File: config.mk
export PLATFORM = ihp-sg13g2
export DESIGN_NAME = clk_div_prog
export DESIGN_NICKNAME = d
export VERILOG_FILES = /design/src/rtl/clk_div_prog.sv
export SDC_FILE = /design/constraint.sdc
export NUM_CORES = 1
export LEC_CHECK = 0
export BUFFER_PORTS_ARGS = -buffer_cell sg13g2_buf_2
export CAP_MARGIN = 40
export CORE_ASPECT_RATIO = 2
export CORE_MARGIN = 18
export CORE_UTILIZATION = 27
export CTS_CLUSTER_DIAMETER = 200
export DETAILED_ROUTE_END_ITERATION = 7
export GPL_TIMING_DRIVEN = 0
export PLACE_DENSITY_LB_ADDON = 0.2
export SLEW_MARGIN = 0
export SYNTH_ARGS = -nofsm -noshare
export SYNTH_HDL_FRONTEND = slang
export SYNTH_SLANG_ARGS = --single-unit
File: constraint.sdc
create_clock -name clk_in -period 2.6 [get_ports clk_in]
set_clock_uncertainty 0.15 [all_clocks]
set_input_delay 0.26 -clock clk_in [delete_from_list [all_inputs] [get_ports clk_in]]
set_output_delay 0.26 -clock clk_in [all_outputs]
set_load 0.005 [all_outputs]
File: src/rtl/clk_div_prog.sv
// Programmable integer clock divider: registered clk_out plus a tick at each period start; new ratios are applied only at a period boundary.
// Latency: clk_out and tick follow the edge that samples en high by one cycle; a config applies at the next wrap, or on the next edge while idle.
// Backpressure: cfg_ready is low while a config is pending; an illegal request (cfg_div < 2) is rejected with a one-cycle cfg_err pulse.
module clk_div_prog #(
    parameter int WIDTH        = 16,
    parameter int DEFAULT_DIV  = 2,
    parameter int DEFAULT_HIGH = 1
) (
    input  logic             clk_in,
    input  logic             rst_n,
    input  logic             en,
    input  logic             cfg_valid,
    output logic             cfg_ready,
    input  logic [WIDTH-1:0] cfg_div,
    input  logic [WIDTH-1:0] cfg_high,
    output logic             cfg_err,
    output logic             clk_out,
    output logic             tick
);

    localparam int HIGH_CLAMPED = (DEFAULT_HIGH < 1) ? 1 :
                                  (DEFAULT_HIGH >= DEFAULT_DIV) ? DEFAULT_DIV - 1 : DEFAULT_HIGH;

    localparam logic [WIDTH-1:0] ONE      = WIDTH'(1);
    localparam logic [WIDTH-1:0] TWO      = WIDTH'(2);
    localparam logic [WIDTH-1:0] RST_DIV  = WIDTH'(DEFAULT_DIV);
    localparam logic [WIDTH-1:0] RST_HIGH = WIDTH'(HIGH_CLAMPED);
    localparam logic [WIDTH-1:0] RST_CNT  = WIDTH'(DEFAULT_DIV - 1);

    logic [WIDTH-1:0] cnt;
    logic [WIDTH-1:0] div_cur;
    logic [WIDTH-1:0] high_cur;
    logic [WIDTH-1:0] pend_div;
    logic [WIDTH-1:0] pend_high;
    logic             pend;

    logic [WIDTH-1:0] cnt_inc;
    logic [WIDTH-1:0] high_req;
    logic             wrap;
    logic             accept;
    logic             reject;

    assign cfg_ready = ~pend;
    assign cnt_inc   = cnt + ONE;
    assign wrap      = (cnt == div_cur - ONE);
    assign accept    = cfg_valid && cfg_ready;
    assign reject    = accept && (cfg_div < TWO);

    // High time is clamped into 1..cfg_div-1 so every period has both phases.
    always_comb begin
        high_req = cfg_high;
        if (cfg_high == '0) begin
            high_req = ONE;
        end else if (cfg_high >= cfg_div) begin
            high_req = cfg_div - ONE;
        end
    end

    always_ff @(posedge clk_in or negedge rst_n) begin
        if (!rst_n) begin
            cnt       <= RST_CNT;
            div_cur   <= RST_DIV;
            high_cur  <= RST_HIGH;
            pend_div  <= '0;
            pend_high <= '0;
            pend      <= 1'b0;
            clk_out   <= 1'b0;
            tick      <= 1'b0;
            cfg_err   <= 1'b0;
        end else begin
            cfg_err <= reject;

            if (!en) begin
                // Idle: truncate the period and prime the counter so the next enabled edge wraps.
                clk_out <= 1'b0;
                tick    <= 1'b0;
                if (pend) begin
                    div_cur  <= pend_div;
                    high_cur <= pend_high;
                    cnt      <= pend_div - ONE;
                    pend     <= 1'b0;
                end else begin
                    cnt <= div_cur - ONE;
                end
            end else if (wrap) begin
                cnt     <= '0;
                clk_out <= 1'b1;
                tick    <= 1'b1;
                if (pend) begin
                    div_cur  <= pend_div;
                    high_cur <= pend_high;
                    pend     <= 1'b0;
                end
            end else begin
                cnt     <= cnt_inc;
                clk_out <= (cnt_inc < high_cur);
                tick    <= 1'b0;
            end

            // Accept never collides with an apply: accept needs pend low, apply needs it high.
            if (accept && !reject) begin
                pend_div  <= cfg_div;
                pend_high <= high_req;
                pend      <= 1'b1;
            end
        end
    end

endmodule

File: ihp-sg13g2_excerpts/config.mk
# Excerpt of ihp-sg13g2/config.mk
# A value set with ?= is a default, which the design's own settings replace.
export DONT_USE_CELLS += \
sg13g2_lgcp_1 \
sg13g2_sighold \
sg13g2_slgcp_1 \
sg13g2_dfrbp_2
export IO_PLACER_V ?= Metal2
export IO_PLACER_H ?= Metal3
export MIN_ROUTING_LAYER    ?= Metal2
export MAX_ROUTING_LAYER    ?= Metal5
File: ihp-sg13g2_excerpts/tech.lef
# Excerpt of ihp-sg13g2/lef/sg13g2_tech.lef
LAYER Metal1
  TYPE ROUTING ;
  DIRECTION HORIZONTAL ;
  PITCH 0.42 ;
  WIDTH 0.16 ;
END Metal1
LAYER Metal2
  TYPE ROUTING ;
  DIRECTION VERTICAL ;
  PITCH 0.48 ;
  WIDTH 0.20 ;
END Metal2
LAYER Metal3
  TYPE ROUTING ;
  DIRECTION HORIZONTAL ;
  PITCH 0.42 ;
  WIDTH 0.20 ;
END Metal3
LAYER Metal4
  TYPE ROUTING ;
  DIRECTION VERTICAL ;
  PITCH 0.48 ;
  WIDTH 0.20 ;
END Metal4
LAYER Metal5
  TYPE ROUTING ;
  DIRECTION HORIZONTAL ;
  PITCH 0.42 ;
  WIDTH 0.20 ;
END Metal5
# Excerpt of ihp-sg13g2/lef/sg13g2_stdcell.lef
SITE CoreSite
  CLASS CORE ;
  SIZE 0.48 BY 3.78 ;
END CoreSite
File: ihp-sg13g2_excerpts/setRC.tcl
# Excerpt of ihp-sg13g2/setRC.tcl
# kohm/um and pF/um, for estimates until the routed wires are extracted.
set_layer_rc -layer Metal2 -resistance 2.53519E-03 -capacitance 1.69121E-04
set_layer_rc -layer Metal3 -resistance 1.54329E-03 -capacitance 1.82832E-04
set_layer_rc -layer Metal4 -resistance 6.31424E-04 -capacitance 1.66454E-04
set_layer_rc -layer Metal5 -resistance 6.84051E-04 -capacitance 8.57431E-05
set_wire_rc -signal -resistance 2.07259E-03 -capacitance 1.73072E-04
set_wire_rc -clock -resistance 2.48603E-03 -capacitance 1.44812E-04
File: ihp-sg13g2_excerpts/cells.lib
/* Excerpt of the cell library that the flow read, with its values unchanged. It holds, for a
   selection of cell families, the type with the most total area after synthesis (run 1). It also
   covers part of the worst setup path after synthesis (run 1). Some of that path's arcs have their
   delay table, with only the index points near the path's slews and loads. Of an arc's conditions,
   only those that set its delay on the path are kept. The other tables are samples, cut to their
   first index points. Other cells, attributes and tables are omitted. */
/* ihp-sg13g2/lib/sg13g2_stdcell_typ_1p20V_25C.lib */
library (sg13g2_stdcell_typ_1p20V_25C) {
  delay_model : table_lookup;
  capacitive_load_unit (1,pf);
  leakage_power_unit : "1pW";
  time_unit : "1ns";
  voltage_unit : "1V";
  input_threshold_pct_fall : 50;
  input_threshold_pct_rise : 50;
  nom_temperature : 25;
  nom_voltage : 1.2;
  output_threshold_pct_fall : 50;
  output_threshold_pct_rise : 50;
  slew_lower_threshold_pct_fall : 20;
  slew_lower_threshold_pct_rise : 20;
  slew_upper_threshold_pct_fall : 80;
  slew_upper_threshold_pct_rise : 80;
  operating_conditions (sg13g2_stdcell_typ_1p20V_25C) {
    process : 1;
    temperature : 25;
    voltage : 1.2;
  }
  lu_table_template (TIMING_DELAY_7x7ds1) {
    variable_1 : input_net_transition;
    variable_2 : total_output_net_capacitance;
  }
  power_lut_template (passive_POWER_7x1ds1) {
    variable_1 : input_transition_time;
  }
  cell (sg13g2_buf_1) {
    area : 7.2576;
    cell_leakage_power : 110.317;
    pin (X) {
      direction : "output";
      function : "A";
      max_capacitance : 0.3;
    }
    pin (A) {
      direction : "input";
      capacitance : 0.00226339;
    }
  }
  cell (sg13g2_buf_4) {
    area : 14.5152;
    pin (X) {
      direction : "output";
      function : "A";
      max_capacitance : 1.2;
      timing () {
        related_pin : "A";
        timing_sense : positive_unate;
        timing_type : combinational;
        cell_fall (TIMING_DELAY_7x7ds1) {
          index_1 ("0.0186, 0.0966, 0.174");
          index_2 ("0.001, 0.0936");
          values ( \
            "0.0624446, 0.126646", \
            "0.0998451, 0.165055", \
            "0.124525, 0.191821" \
          );
        }
      }
    }
    pin (A) {
      direction : "input";
      capacitance : 0.00370215;
    }
  }
  cell (sg13g2_dfrbpq_1) {
    area : 48.9888;
    cell_leakage_power : 510.516;
    pin (Q) {
      direction : "output";
      function : "IQ";
      max_capacitance : 0.3;
      timing () {
        related_pin : "CLK";
        timing_sense : non_unate;
        timing_type : rising_edge;
        cell_fall (TIMING_DELAY_7x7ds1) {
          index_1 ("0.0186, 0.0966");
          index_2 ("0.001, 0.0234, 0.039");
          values ( \
            "0.154285, 0.209118, 0.243731", \
            "0.191894, 0.246853, 0.281603" \
          );
        }
      }
    }
    pin (CLK) {
      direction : "input";
      capacitance : 0.00276968;
      internal_power () {
        rise_power (passive_POWER_7x1ds1) {
          index_1 ("0.0186, 0.0966");
          values ( \
            "0.0110468, 0.0106605" \
          );
        }
      }
    }
    pin (D) {
      direction : "input";
      capacitance : 0.00141962;
    }
    pin (RESET_B) {
      direction : "input";
      capacitance : 0.00508666;
    }
    ff (IQ,IQN) {
      clear : "RESET_B'";
      clocked_on : "CLK";
      next_state : "D";
    }
  }
  cell (sg13g2_mux2_1) {
    area : 18.144;
    cell_leakage_power : 246.339;
    pin (X) {
      direction : "output";
      function : "(!S*A0)+(S*A1)";
      max_capacitance : 0.3;
      timing () {
        related_pin : "S";
        timing_sense : positive_unate;
        timing_type : combinational;
        when : "(!A0 * A1)";
        cell_fall (TIMING_DELAY_7x7ds1) {
          index_1 ("0.0186, 0.0966");
          index_2 ("0.001, 0.0234");
          values ( \
            "0.108231, 0.174103", \
            "0.13872, 0.20482" \
          );
        }
      }
    }
    pin (A0) {
      direction : "input";
      capacitance : 0.00278055;
    }
    pin (A1) {
      direction : "input";
      capacitance : 0.00288461;
    }
    pin (S) {
      direction : "input";
      capacitance : 0.00505031;
    }
  }
  cell (sg13g2_nand4_1) {
    area : 10.8864;
    pin (Y) {
      direction : "output";
      function : "!(A*B*C*D)";
      max_capacitance : 0.3;
      timing () {
        related_pin : "B";
        timing_sense : negative_unate;
        timing_type : combinational;
        cell_fall (TIMING_DELAY_7x7ds1) {
          index_1 ("0.174, 0.3294");
          index_2 ("0.001, 0.0234");
          values ( \
            "0.115536, 0.311595", \
            "0.142168, 0.366828" \
          );
        }
      }
    }
    pin (A) {
      direction : "input";
      capacitance : 0.00287103;
    }
    pin (B) {
      direction : "input";
      capacitance : 0.00301034;
    }
    pin (C) {
      direction : "input";
      capacitance : 0.00302907;
    }
    pin (D) {
      direction : "input";
      capacitance : 0.00299934;
    }
  }
  cell (sg13g2_nor4_2) {
    area : 21.7728;
    pin (Y) {
      direction : "output";
      function : "!(A+B+C+D)";
      max_capacitance : 0.6;
      timing () {
        related_pin : "C";
        timing_sense : negative_unate;
        timing_type : combinational;
        cell_rise (TIMING_DELAY_7x7ds1) {
          index_1 ("0.0186, 0.0966, 0.174");
          index_2 ("0.001, 0.0468");
          values ( \
            "0.0914896, 0.366506", \
            "0.115165, 0.392629", \
            "0.13108, 0.416917" \
          );
        }
      }
    }
    pin (A) {
      direction : "input";
      capacitance : 0.00575888;
    }
    pin (B) {
      direction : "input";
      capacitance : 0.00571716;
    }
    pin (C) {
      direction : "input";
      capacitance : 0.00567206;
    }
    pin (D) {
      direction : "input";
      capacitance : 0.00553397;
    }
  }
  cell (sg13g2_o21ai_1) {
    area : 9.072;
    cell_leakage_power : 126.64;
    pin (Y) {
      direction : "output";
      function : "!((A1+A2)*B1)";
      max_capacitance : 0.3;
    }
    pin (A1) {
      direction : "input";
      capacitance : 0.00337155;
    }
    pin (A2) {
      direction : "input";
      capacitance : 0.0033406;
    }
    pin (B1) {
      direction : "input";
      capacitance : 0.00320963;
    }
  }
  cell (sg13g2_xnor2_1) {
    area : 14.5152;
    cell_leakage_power : 194.767;
    pin (Y) {
      direction : "output";
      function : "!(A^B)";
      max_capacitance : 0.3;
    }
    pin (A) {
      direction : "input";
      capacitance : 0.00562179;
    }
    pin (B) {
      direction : "input";
      capacitance : 0.00508831;
    }
  }
}
=== The excerpt's cells in the synthesized netlist (run 1) ===
{| class="wikitable"
|+ Instances and area
! cell type !! count !! total area (µm²)
|-
| dfrbpq_1 || 84 || 4115.1
|-
| mux2_1 || 47 || 852.8
|-
| o21ai_1 || 83 || 753.0
|-
| xnor2_1 || 36 || 522.5
|-
| buf_1 || 55 || 399.2
|-
| nand4_1 || 24 || 261.3
|-
| nor4_2 || 4 || 87.1
|-
| buf_4 || 3 || 43.5
|-
| types not in the excerpt (23) || 391 || 3679.3
|-
| all cells || 727 || 10713.8
|}

=== Cell delays on the worst setup path before layout (run 1) ===
Ideal clock, no wire load.

* Kind: register -> register
* Clock arrival at the launching flip-flop: 0.0000 ns

{| class="wikitable"
|+ Arc by arc
! cell type !! pins !! edge in and out !! slew at the input (ns) !! fanout !! output load (pF) !! arc delay (ns) !! arrival at the output (ns)
|-
| dfrbpq_1 || CLK -> Q || rise -> fall || 0.0000 || 1 || 0.0084 || 0.1635 || 0.1635
|-
| buf_8 || A -> X || fall -> fall || 0.0358 || 8 || 0.0223 || 0.0787 || 0.2422
|-
| nand2b_1 || A_N -> Y || fall -> fall || 0.0245 || 1 || 0.0036 || 0.0760 || 0.3182
|-
| buf_4 || A -> X || fall -> fall || 0.0407 || 7 || 0.0254 || 0.0901 || 0.4083
|-
| nor4_2 || C -> Y || fall -> rise || 0.0348 || 5 || 0.0198 || 0.2093 || 0.6176
|-
| nand4_1 || B -> Y || rise -> fall || 0.2254 || 1 || 0.0026 || 0.1388 || 0.7564
|-
| buf_2 || A -> X || fall -> fall || 0.0928 || 5 || 0.0164 || 0.1166 || 0.8730
|-
| mux2_1 || S -> X || fall -> fall || 0.0400 || 1 || 0.0027 || 0.1217 || 0.9948
|-
| mux2_1 || A0 -> X || fall -> fall || 0.0351 || 1 || 0.0031 || 0.1108 || 1.1055
|-
| nor2_1 || A -> Y || fall -> rise || 0.0364 || 1 || 0.0029 || 0.0587 || 1.1642
|-
| nand3_1 || A -> Y || rise -> fall || 0.0537 || 1 || 0.0036 || 0.0715 || 1.2357
|-
| buf_4 || A -> X || fall -> fall || 0.0656 || 8 || 0.0221 || 0.0998 || 1.3354
|-
| a21o_1 || A2 -> X || fall -> fall || 0.0332 || 1 || 0.0036 || 0.1137 || 1.4492
|-
| buf_4 || A -> X || fall -> fall || 0.0304 || 5 || 0.0353 || 0.0919 || 1.5411
|-
| buf_8 || A -> X || fall -> fall || 0.0416 || 10 || 0.0500 || 0.0914 || 1.6324
|-
| mux2_1 || S -> X || fall -> rise || 0.0348 || 1 || 0.0014 || 0.1237 || 1.7562
|}

* Arrival time: 1.7562 ns
* Data required time: 2.3309 ns
* Setup slack: 0.5747 ns

==> metrics.md, run 1 <==
| Metric | Value |
|---|---|
| Unrepaired setup endpoints after global routing | no |
| Setup crit start | div_cur[0] |
| Clock Tree Buf Depth | 3 |
| Yosys warnings | 1 |
| Clock sinks | 84 |
| Final hold vios | 0 |
| Largest net degree at the start of global routing | 9 |
| Post-route minimum period | 2.41 ns |
| Clk pwr share | 0.313 |
| CTS H-tree depth | 4 |
| Crit Path Max Fanout | 8 |
| Worst hold path type | input pin to flip-flop |
| Netlist Area Pre-Place | 0.0107 sq mm |
| Gate power share | 0.278 |
| I/O Buffers | 33 |
| Main synth FF type | dfrbpq_1 |
| VDD IR-drop max | between 0.01 and 0.015 V |
| Cells on worst reg2reg path | 15 |
| Seq pwr share | 0.409 |
| Maximum Capacitance Violations | 0 |
| Leakage | 1720 nW |
| CTS Buf Count | 25 |
| Syn_nets | between 700 and 800 |
| Drt wl/cell | between 30 and 40 microns |
| Flop-to-flop setup slack | 0.19 ns |
| Total grt overflow | 0 |
| Worst-Margin Slew | roughly 0.46 ns |
| I/O pin cnt | 40 |
| Final Max Tran Viols | 0 |
| Starting DRT DRC Count | 448 |
| Post-synth cell types | 31 |
| PwrDens | around 500 mW/mm^2 |
| Via-per-instance ratio | 6.76 |
| Core box area | 0.0392 sq mm |
| First-pass GRT wire length | between 40000 and 50000 microns |
| Final wirelength | 28400 microns |
| Syn avg cell area | 14.7 sq um |
| Sw Ratio | 0.269 |
| Ant diodes | 0 |
| Pins over their fanout limit | 0 |
| Crit path DAT | 2.38 ns |
| CP endpoint | high_cur[5] |
| CTS tree | done |
| Filler instances | 2652 |
| RD Place Congestion | ~0.52 |
| Worst hold slack | 0.0988 ns |
| Nets@finish | ~870 |
| Cell with the most instances after synthesis | dfrbpq_1 |
| # DRC | 0 |
| Final setup vio count | 0 |
| Tot GR Track Use | 0.0693 |
| Reg area | 0.00412 sq mm |
| Top cells by count, synth | dfrbpq_1, o21ai_1, buf_1 |
| Die Y | 318 microns |
| Root buf cell | buf_16 |
| Post-synth top area share | 0.384 |
| Initial antenna violation count | 0 |
| Clock-pin slew on the worst setup and hold paths | ~0.02 ns |
| Post-synth top area cell | dfrbpq_1 |
| Via count | 5657 |
| Site row count | 74 |
| Largest cells by area after synthesis | dfrbpq_1, mux2_1, o21ai_1 |
| #FFs+latches synth | 84 |
| Clock latency on the worst-skew pair | around 0.24 ns |
| F_max | 415 MHz |
| Period utilization | 0.927 |
| Multi-input logic area | 0.00588 sq mm |
| Worst path required time | 2.57 ns |
| Worst R2R End | high_cur[5] |
| Hold buffers post-CTS | 0 |
| CP Class | flip-flop to flip-flop |
| Antenna-violating nets left | 0 |
| Vias in the first global route | 5392 |
| Area delta synth->final | 17.5% |
| Cells after Synth | 727 |
| Outcome | finished clean |
| Setup TNS | 0 ns |
| Die ar. | 0.0562 sq mm |
| Post-synthesis sequential area ratio | 0.384 |
| Power Internal | 4.49 mW |
| R2r startpoint | div_cur[0] |
| Die width | 177 microns |
| Dpl hpwl | 23800 microns |
| Switch Pwr | 1.65 mW |
| Element type at the critical path end | flip-flop |
| Ratio of cells with drive above 1 in the final layout | 0.103 |
| Critical Path Source Type | flip-flop |
| Pre-antenna DRT Iters | 5 |
| Well Taps | 0 |
| Initial Utilization | 0.273 |
| Rel. slew slack | 0.815 |
==> worst min-delay path by stage <==
stage                     depth (start not counted)           from  slack [ns]             to
after global routing                              3    cfg_high[4]        0.09   pend_high[4]
after global placement                            2  pend_high[11]        0.13  pend_high[11]
after detailed placement                          2  pend_high[11]        0.13  pend_high[11]
final                                             3    cfg_high[6]         0.1   pend_high[6]
after floorplan                                   2  pend_high[11]        0.11  pend_high[11]
after CTS                                         3    cfg_high[6]        0.07   pend_high[6]
==> stage by stage <==
step | cells | utilization | power (mW) | setup slack (ns) | area (sq um)
5_1_grt | 837 | 0.321 | 6.47 | 0.00423 | 12600
3_5_place_dp | 799 | 0.288 | 4.21 | -0.190 | 11300
3_3_place_gp | 760 | 0.281 | 4.15 | 0.0953 | 11000
4_1_cts | 829 | 0.319 | 6.15 | 0.0299 | 12500
2_1_floorplan | 727 | - | 3.71 | 0.575 | 10700
6_report | 837 | 0.321 | 6.14 | 0.189 | 12600
==> registers in the layout, indices dropped and copies added, names as in the netlist <==
signal     count
cfg_err        1
clk_out        1
cnt           16
div_cur       16
high_cur      16
pend           1
pend_div      16
pend_high     16
tick           1
==> layer usage <==
layer   track usage  wire length [microns]  up-vias  share of wire
Metal2        0.213                  17100     2573           0.60
Metal4       0.0131                   3090        2           0.11
Metal5            0                      1        -       0.000035
Metal1            -                      -     2830              -
Metal3       0.0680                   8220      252           0.29
==> cells by family after synthesis <==
group | synth area share
buf+inv | 0.0698
simple gates | 0.264
mux | 0.0796
compound gates | 0.130
flops | 0.384
xor+xnor | 0.0718
==> cells in the final DEF, fill, tap and decap left out, drive strengths merged <==
cell type and n:
buf 172, dfrbpq 84, o21ai 83, nand2 51
mux2 47, nand3 43, inv 36, xnor2 36
a21oi 34, nor2 33, nand2b 32, nor3 26
nor4 25, nand4 24, nor2b 20, xor2 17
nand3b 12, and2 12, or2 10, a221oi 10
a21o 9, a22oi 7, or4 6, or3 5
and3 2, and4 1
==> final cells by class <==
type | instances | share of cell area
clock buffer | 25 | 0.0900
clock inverter | 4 | 0.00173
timing repair buffer | 81 | 0.0550
inverter | 32 | 0.0138
multi-input combinational | 545 | 0.467
buffer | 66 | 0.0455
sequential | 84 | 0.327
==> power groups by stage <==
stage	clock (mW)	combinational [mW]	sequential, mW
floorplan	0	1.25	2.46
global placement	0	1.62	2.53
detailed placement	0	1.67	2.53
CTS	1.93	1.69	2.52
global route	2.00	1.91	2.56
finish	1.92	1.70	2.51
==> what timing repair did <==
item                       4_1_cts  5_1_grt
setup buffers                    1        8
setup endpoints to repair       24       25
pin swaps                        2        7
resized for setup                4        8
==> critical path, stage by stage, from the launching register on <==
cell and delay, ns:
dfrbpq_1 0.17, buf_8 0.08, nand2b_1 0.08, buf_4 0.10, or4_1 0.28, nor4_2 0.26, nand3b_1 0.14, mux2_1 0.14
nor2_2 0.09, nand3_1 0.09, buf_4 0.13, a21o_1 0.13, buf_4 0.10, buf_8 0.09, buf_4 0.12, mux2_1 0.15
Note: power is estimated with default switching activity, not from simulation.
==> run 2: changes to the inputs <==
Settings changed: ABC_AREA set to 1.
==> metrics.md, run 2 <==
| Metric | Value |
|---|---|
| Outcome | finished with violations (was finished clean) |
| Failing checks | max-fanout violations |
| # DRC | 0 (unchanged) |
| Hold Crit Depth | 3 (unchanged) |
| Clock latency on the worst-skew pair | 0.30 ns (was 0.24 ns) |
| Ratio of cells with drive above 1 in the final layout | 0.192 (was 0.103) |
| Post-synth top area cell | dfrbpq_1 (unchanged) |
| Pre-antenna DRT Iters | 4 (was 5) |
| Die width | 171 microns (was 177 microns) |
| Critical Path Source Type | flip-flop (unchanged) |
| Crit Path Max Fanout | 8 (unchanged) |
| F_max | 413 MHz (was 415 MHz) |
| Leakage | 1580 nW (was 1720 nW) |
| Crit path DAT | 2.45 ns (was 2.38 ns) |
| Final setup vio count | 0 (unchanged) |
| Root buf cell | buf_8 (was buf_16) |
| Most common cell after layout, fill and taps aside | nand2_1 (was buf_1) |
| Clock sinks | 84 (unchanged) |
| Well Taps | 0 (unchanged) |
| CTS H-tree depth | 4 (unchanged) |
| Post-synth cell types | 29 (was 31) |
| Final worst setup slack | 0.182 ns (was 0.189 ns) |
| Worst R2R End | cnt[13] (was high_cur[5]) |
| Metal4 Routed Length | 2570 microns (was 3090 microns) |
| Design Area, Final | 0.0117 sq mm (was 0.0126 sq mm) |
| Period utilization | 0.930 (was 0.927) |
| Metal3 capacity usage during global routing | 0.0716 (was 0.0680) |
| Post-synthesis sequential area ratio | 0.417 (was 0.384) |
| Dpl hpwl | 22400 microns (was 23800 microns) |
| Maximum Capacitance Violations | 0 (unchanged) |
| Simple-Gate Fraction of Synth Area | 0.330 (was 0.264) |
| Top cells by count, synth | nand2_1, inv_1, dfrbpq_1 (was dfrbpq_1, o21ai_1, buf_1) |
| PwrDens | 428 mW/mm^2 (was 488 mW/mm^2) |
| Most frequent cells in the layout | nand2_1, inv_1, dfrbpq_1, nand3_1, buf_1 (was buf_1, dfrbpq_1, o21ai_1, nand2_1, mux2_1) |
| Ant diodes | 0 (unchanged) |
| Core box area | 0.0362 sq mm (was 0.0392 sq mm) |
| Rel. slew slack | 0.840 (was 0.815) |
| Clock-pin slew on the worst setup and hold paths | 0.03 ns (was 0.02 ns) |
| Nets@finish | 887 (was 871) |
| Initial antenna violation count | 0 (unchanged) |
| Syn_nets | 767 (was 763) |
| Post-synth top area share | 0.417 (was 0.384) |
| VDD IR-drop max | 0.00538 V (was 0.0113 V) |
| Layer with the highest usage | Metal2 (unchanged) |
| Cells on worst reg2reg path | 20 (was 15) |
| Final Max Tran Viols | 0 (unchanged) |
| Yosys warnings | 1 (unchanged) |
| Largest cells by area after synthesis | dfrbpq_1, nand2_1, nand2_2 (was dfrbpq_1, mux2_1, o21ai_1) |
| Metal2 GRT Util | 0.209 (was 0.213) |
| CP Class | flip-flop to flip-flop (unchanged) |
| Sw Ratio | 0.270 (was 0.269) |
| #FFs+latches synth | 84 (unchanged) |
| Proportion of synthesized area in mux cells | 0 (was 0.0796) |
| Via-per-instance ratio | 6.18 (was 6.76) |
| Largest family of logic cells by synthesized area | simple AND/OR/NAND/NOR gates (unchanged) |
| Power Internal | 3.64 mW (was 4.49 mW) |
| CTS tree | done (unchanged) |
| Clock Tree Buf Depth | 2 (was 3) |
| Via count | 5325 (was 5657) |
| CP endpoint | cnt[13] (was high_cur[5]) |
| Clk pwr share | 0.277 (was 0.313) |
| Die Y | 306 microns (was 318 microns) |
| Area delta synth->final | 18.1% (was 17.5%) |
| Seq pwr share | 0.486 (was 0.409) |
| Cell with the most instances after synthesis | nand2_1 (was dfrbpq_1) |
| First-pass GRT wire length | 38400 microns (was 41600 microns) |
| DR WL Metal3 | 7750 microns (was 8220 microns) |
| Site row count | 71 (was 74) |
| Post-route minimum period | 2.42 ns (was 2.41 ns) |
| Worst-Margin Slew | 0.401 ns (was 0.464 ns) |
| Die ar. | 0.0524 sq mm (was 0.0562 sq mm) |
| Final hold vios | 0 (unchanged) |
| Placed instance area | 0.0105 sq mm (was 0.0113 sq mm) |
| Drt wl/cell | 31.0 microns (was 34.0 microns) |
| Cells after Synth | 731 (was 727) |
| Antenna-violating nets left | 0 (unchanged) |
| Total grt overflow | 0 (unchanged) |
| Metal4 GRT Util | 0.0144 (was 0.0131) |
| Worst hold path type | input pin to flip-flop (unchanged) |
| Worst path required time | 2.63 ns (was 2.57 ns) |
| Largest net degree at the start of global routing | 17 (was 9) |
| Syn avg cell area | 13.5 sq um (was 14.7 sq um) |
| I/O pin cnt | 40 (unchanged) |
| DRT Metal2 WL | 16300 microns (was 17100 microns) |
| Tot GR Track Use | 0.0698 (was 0.0693) |
| Starting DRT DRC Count | 362 (was 448) |
| CTS Buf Count | 17 (was 25) |
| Setup WS pre-CTS | -0.596 ns (was -0.190 ns) |
| Setup crit start | div_cur[0] (unchanged) |
| Element type at the critical path end | flip-flop (unchanged) |
| RD Place Congestion | 0.539 (was 0.525) |
| Gate power share | 0.237 (was 0.278) |
| Vias in the first global route | 5140 (was 5392) |
| Final wirelength | 26700 microns (was 28400 microns) |
| Main synth FF type | dfrbpq_1 (unchanged) |
| Compound-cell area share of the yosys netlist | 0.121 (was 0.130) |
| Switch Pwr | 1.35 mW (was 1.65 mW) |
| Post-synthesis xor/xnor area fraction | 0.0500 (was 0.0718) |
| Pins over their fanout limit | 1 (was 0) |
| Flop-to-flop setup slack | 0.18 ns (was 0.19 ns) |
| Setup TNS | 0 ns (unchanged) |
| Initial Utilization | 0.272 (was 0.273) |
| R2r startpoint | div_cur[0] (unchanged) |
| Netlist Area Pre-Place | 0.00986 sq mm (was 0.0107 sq mm) |
| I/O Buffers | 37 (was 33) |
run 2: cell count changes after synthesis, sizes merged, moves of 20 or more:
| cell | previous run | this run |
|---|---|---|
| mux2 | 47 | 0 |
| nand3 | 43 | 78 |
| nor2 | 33 | 59 |
| nand2b | 32 | 12 |
| inv | 32 | 88 |
| nand2 | 51 | 180 |
| buf | 66 | 30 |
run 2: power groups by stage:
stage          clock (mW)  sequential, mW  combinational [mW]
2_1_floorplan           0            2.37               0.806
3_3_place_gp            0            2.44                1.08
3_5_place_dp            0            2.44                1.13
4_1_cts              1.41            2.43                1.15
5_1_grt              1.46            2.46                1.31
6_report             1.38            2.42                1.18
run 2: per-layer routing:
metal,share of wire,vias to the layer above
Metal3,0.29,201
Metal2,0.61,2410
Metal1,-,2711
Metal5,0.0012,-
Metal4,0.096,3
run 2: what timing repair did:
item | in CTS | in global routing
hold buffers | 1 | 0
setup buffers | 9 | 15
hold endpoints to repair | 1 | 0
pin swaps | 3 | 14
endpoints found under the setup margin | 47 | 44
cloned | 0 | 0
resized for setup | 8 | 22
run 2: worst max-delay path, stage by stage, from the launching register on:
cell	delay, ns
dfrbpq_2	0.20
inv_2	0.03
nand2_2	0.06
nor2_2	0.08
buf_1	0.09
nand4_1	0.11
buf_2	0.11
nor2_2	0.09
nand3_1	0.17
nand2_1	0.09
xnor2_1	0.10
nand3_1	0.16
nor2_2	0.08
nand3_1	0.11
buf_4	0.11
nand2_2	0.06
buf_8	0.10
buf_8	0.08
buf_4	0.11
buf_4	0.14
o21ai_1	0.07
run 2: cell type report:
type	instances	area [sq um]
Clock inverter	12	65.3
Inverter	88	484
Multi-Input combinational cell	529	4970
Timing Repair Buffer	101	934
Sequential cell	84	4120
Clock buffer	17	749
Buffer	30	327
Fill cell	2502	24500
run 2: logic make-up after synthesis:
family / after synthesis
XOR/XNOR: 34
buffers and inverters: 118
AO/OA/AOI/OAI: 126
flip-flops: 84
AND/OR/NAND/NOR: 369
run 2: through the flow:
step                      power (mW)   util  hold slack (ns)  cells
after CTS                       4.99  0.315           0.0304    846
final                           4.99  0.322           0.0576    861
after global routing            5.24  0.322           0.0487    861
after global placement          3.53  0.282            0.128    768
after detailed placement        3.58  0.290            0.134    807
after floorplan                 3.18      -            0.119    731
run 2: worst min path at each step:
stage	from	end	slack [ns]
3_3_place_gp	high_cur[3]	high_cur[3]	0.13
3_5_place_dp	high_cur[3]	high_cur[3]	0.13
5_1_grt	cfg_high[9]	pend_high[9]	0.05
4_1_cts	cfg_div[15]	pend_div[15]	0.03
2_1_floorplan	high_cur[11]	high_cur[11]	0.12
6_report	cfg_div[15]	pend_div[15]	0.06
==> run 3: changes to the inputs <==
Settings changed: CORE_UTILIZATION 27 to 41.
==> metrics.md, run 3 (synthesis gave the netlist of run 2 again) <==
| Metric | Value |
|---|---|
| Design Area, Final | 0.0115 sq mm (was 0.0117 sq mm) |
| Die ar. | 0.0372 sq mm (was 0.0524 sq mm) |
| Hold Crit Start | cfg_high[0] (was cfg_div[15]) |
| Placed cells | 808 (was 807) |
| Final hold vios | 0 (unchanged) |
| Critical Path Source Type | flip-flop (unchanged) |
| Post-route minimum period | 2.48 ns (was 2.42 ns) |
| Site row count | 57 (was 71) |
| F_max | 404 MHz (was 413 MHz) |
| Clock sinks | 84 (unchanged) |
| CTS H-tree depth | 4 (unchanged) |
| CTS tree | done (unchanged) |
| Largest net degree at the start of global routing | 17 (unchanged) |
| Setup crit start | div_cur[0] (unchanged) |
| CTS Buf Count | 17 (unchanged) |
| Crit Path Max Fanout | 8 (unchanged) |
| Maximum Capacitance Violations | 0 (unchanged) |
| Worst hold path type | input pin to flip-flop (unchanged) |
| Drt wl/cell | 28.5 microns (was 31.0 microns) |
| Element type at the critical path end | flip-flop (unchanged) |
| Initial Utilization | 0.420 (was 0.272) |
| Setup TNS | 0 ns (unchanged) |
| Worst R2R End | high_cur[0] (was cnt[13]) |
| Core box area | 0.0235 sq mm (was 0.0362 sq mm) |
| Final Max Tran Viols | 0 (unchanged) |
| Worst hold slack | 0.0417 ns (was 0.0576 ns) |
| First-pass GRT wire length | 36300 microns (was 38400 microns) |
| CP Class | flip-flop to flip-flop (unchanged) |
| Starting DRT DRC Count | 386 (was 362) |
| Ratio of cells with drive above 1 in the final layout | 0.185 (was 0.192) |
| Final wirelength | 24200 microns (was 26700 microns) |
| Rel. slew slack | 0.878 (was 0.840) |
| Nets@finish | 875 (was 887) |
| Worst-Margin Slew | 0.305 ns (was 0.401 ns) |
| Ant diodes | 0 (unchanged) |
| Initial antenna violation count | 0 (unchanged) |
| Via count | 5443 (was 5325) |
| PwrDens | 431 mW/mm^2 (was 428 mW/mm^2) |
| Hold Path End | pend_high[0] (was pend_div[15]) |
| Fin util | 0.488 (was 0.322) |
| Period utilization | 0.952 (was 0.930) |
| Pins over their fanout limit | 1 (unchanged) |
| Clock Tree Buf Depth | 2 (unchanged) |
| Root buf cell | buf_8 (unchanged) |
| Well Taps | 0 (unchanged) |
| VDD IR-drop max | 0.00435 V (was 0.00538 V) |
| Cells on worst reg2reg path | 24 (was 20) |
| Leakage | 812 nW (was 1580 nW) |
| Crit path DAT | 2.51 ns (was 2.45 ns) |
| Antenna-violating nets left | 0 (unchanged) |
| Most frequent cells in the layout | nand2_1, inv_1, dfrbpq_1, nand3_1, nand2_2 (was nand2_1, inv_1, dfrbpq_1, nand3_1, buf_1) |
| Failing checks | max-fanout violations (unchanged) |
| Filler instances | 1423 (was 2502) |
| Tot GR Track Use | 0.0899 (was 0.0698) |
| Die Y | 255 microns (was 306 microns) |
| Final setup vio count | 0 (unchanged) |
| Die width | 146 microns (was 171 microns) |
| Dpl hpwl | 20000 microns (was 22400 microns) |
| Most common cell after layout, fill and taps aside | nand2_1 (unchanged) |
| Total grt overflow | 0 (unchanged) |
| I/O pin cnt | 40 (unchanged) |
| Via-per-instance ratio | 6.41 (was 6.18) |
| Vias in the first global route | 5207 (was 5140) |
| Hold Crit Depth | 3 (unchanged) |
| Flop-to-flop setup slack | 0.12 ns (was 0.18 ns) |
| Clock-pin slew on the worst setup and hold paths | 0.03 ns (about the same) |
| Clock latency on the worst-skew pair | 0.30 ns (about the same) |
| Placed instance area | 0.0105 sq mm (about the same) |
| RD Place Congestion | 0.558 (was 0.539) |
| Outcome | finished with violations (unchanged) |
| Pre-antenna DRT Iters | 4 (unchanged) |
| Final std cells w/o fill | 849 (was 861) |
| I/O Buffers | 37 (unchanged) |
| # DRC | 0 (unchanged) |
| Area delta synth->final | 16.2% (was 18.1%) |
| R2r startpoint | div_cur[0] (unchanged) |
| Worst path required time | 2.63 ns (about the same) |
## run 3: area by class of cell
class / count / area [sq um] / share of cell area
Clock buffer: 17 / 749 / 0.0654
Multi-Input combinational cell: 529 / 4950 / 0.432
Buffer: 30 / 327 / 0.0285
Sequential cell: 84 / 4120 / 0.359
Clock inverter: 12 / 65.3 / 0.00570
Inverter: 88 / 483 / 0.0421
Timing Repair Buffer: 89 / 764 / 0.0667
## run 3: worst max path at each step
stage,endpoint,slack (ns),depth (start not counted)
after detailed placement,high_cur[0],-0.41,19
after global placement,high_cur[0],0.06,17
after floorplan,div_cur[0],0.65,18
final,high_cur[0],0.12,24
after global routing,high_cur[0],-0.005,19
after CTS,div_cur[14],0.02,24
## run 3: metrics by stage
stage / total power [mW] / worst slack (ns)
6_report: 4.94 / 0.124
4_1_cts: 4.93 / 0.0161
2_1_floorplan: 3.18 / 0.645
3_3_place_gp: 3.48 / 0.0552
3_5_place_dp: 3.54 / -0.412
5_1_grt: 5.17 / -0.00452
## run 3: worst max-delay path: stages, from the launching register on
cell      delay (ns)
dfrbpq_2        0.21
inv_2           0.04
nand2_2         0.06
nor2_2          0.11
nand3_1         0.14
nor2_2          0.14
nand2b_2        0.09
nor2_2          0.09
nand2_2         0.07
nand2_1         0.04
nand2_1         0.08
inv_2           0.05
nor2_1          0.05
nor2_2          0.06
nand2_1         0.06
nor2_2          0.06
nand3_1         0.10
buf_4           0.11
nand2_2         0.06
buf_8           0.10
buf_8           0.08
buf_8           0.08
buf_4           0.12
nand3_1         0.12
nand2_2         0.05
## run 3: timing repair
action / 4_1_cts / 5_1_grt
pin swaps: 2 / 7
endpoints found under the setup margin: 44 / 42
hold buffers: 0 / 0
hold endpoints to repair: 0 / 0
setup buffers: 5 / 7
gates resized for setup: 3 / 12
## run 3: metal layers
layer | part of all wire | wire length (microns) | track usage | vias to the layer above
Metal1 | - | - | - | 2688
Metal2 | 0.57 | 13800 | 0.268 | 2494
Metal3 | 0.31 | 7540 | 0.0953 | 261
Metal4 | 0.12 | 2880 | 0.0213 | 0
Metal5 | 0 | 0 | 0 | -
## run 3: where the power goes
group | internal, mW | switching (mW) | total [mW]
Clock | 0.934 | 0.441 | 1.38
Combinational | 0.470 | 0.666 | 1.14
Sequential | 2.22 | 0.211 | 2.43
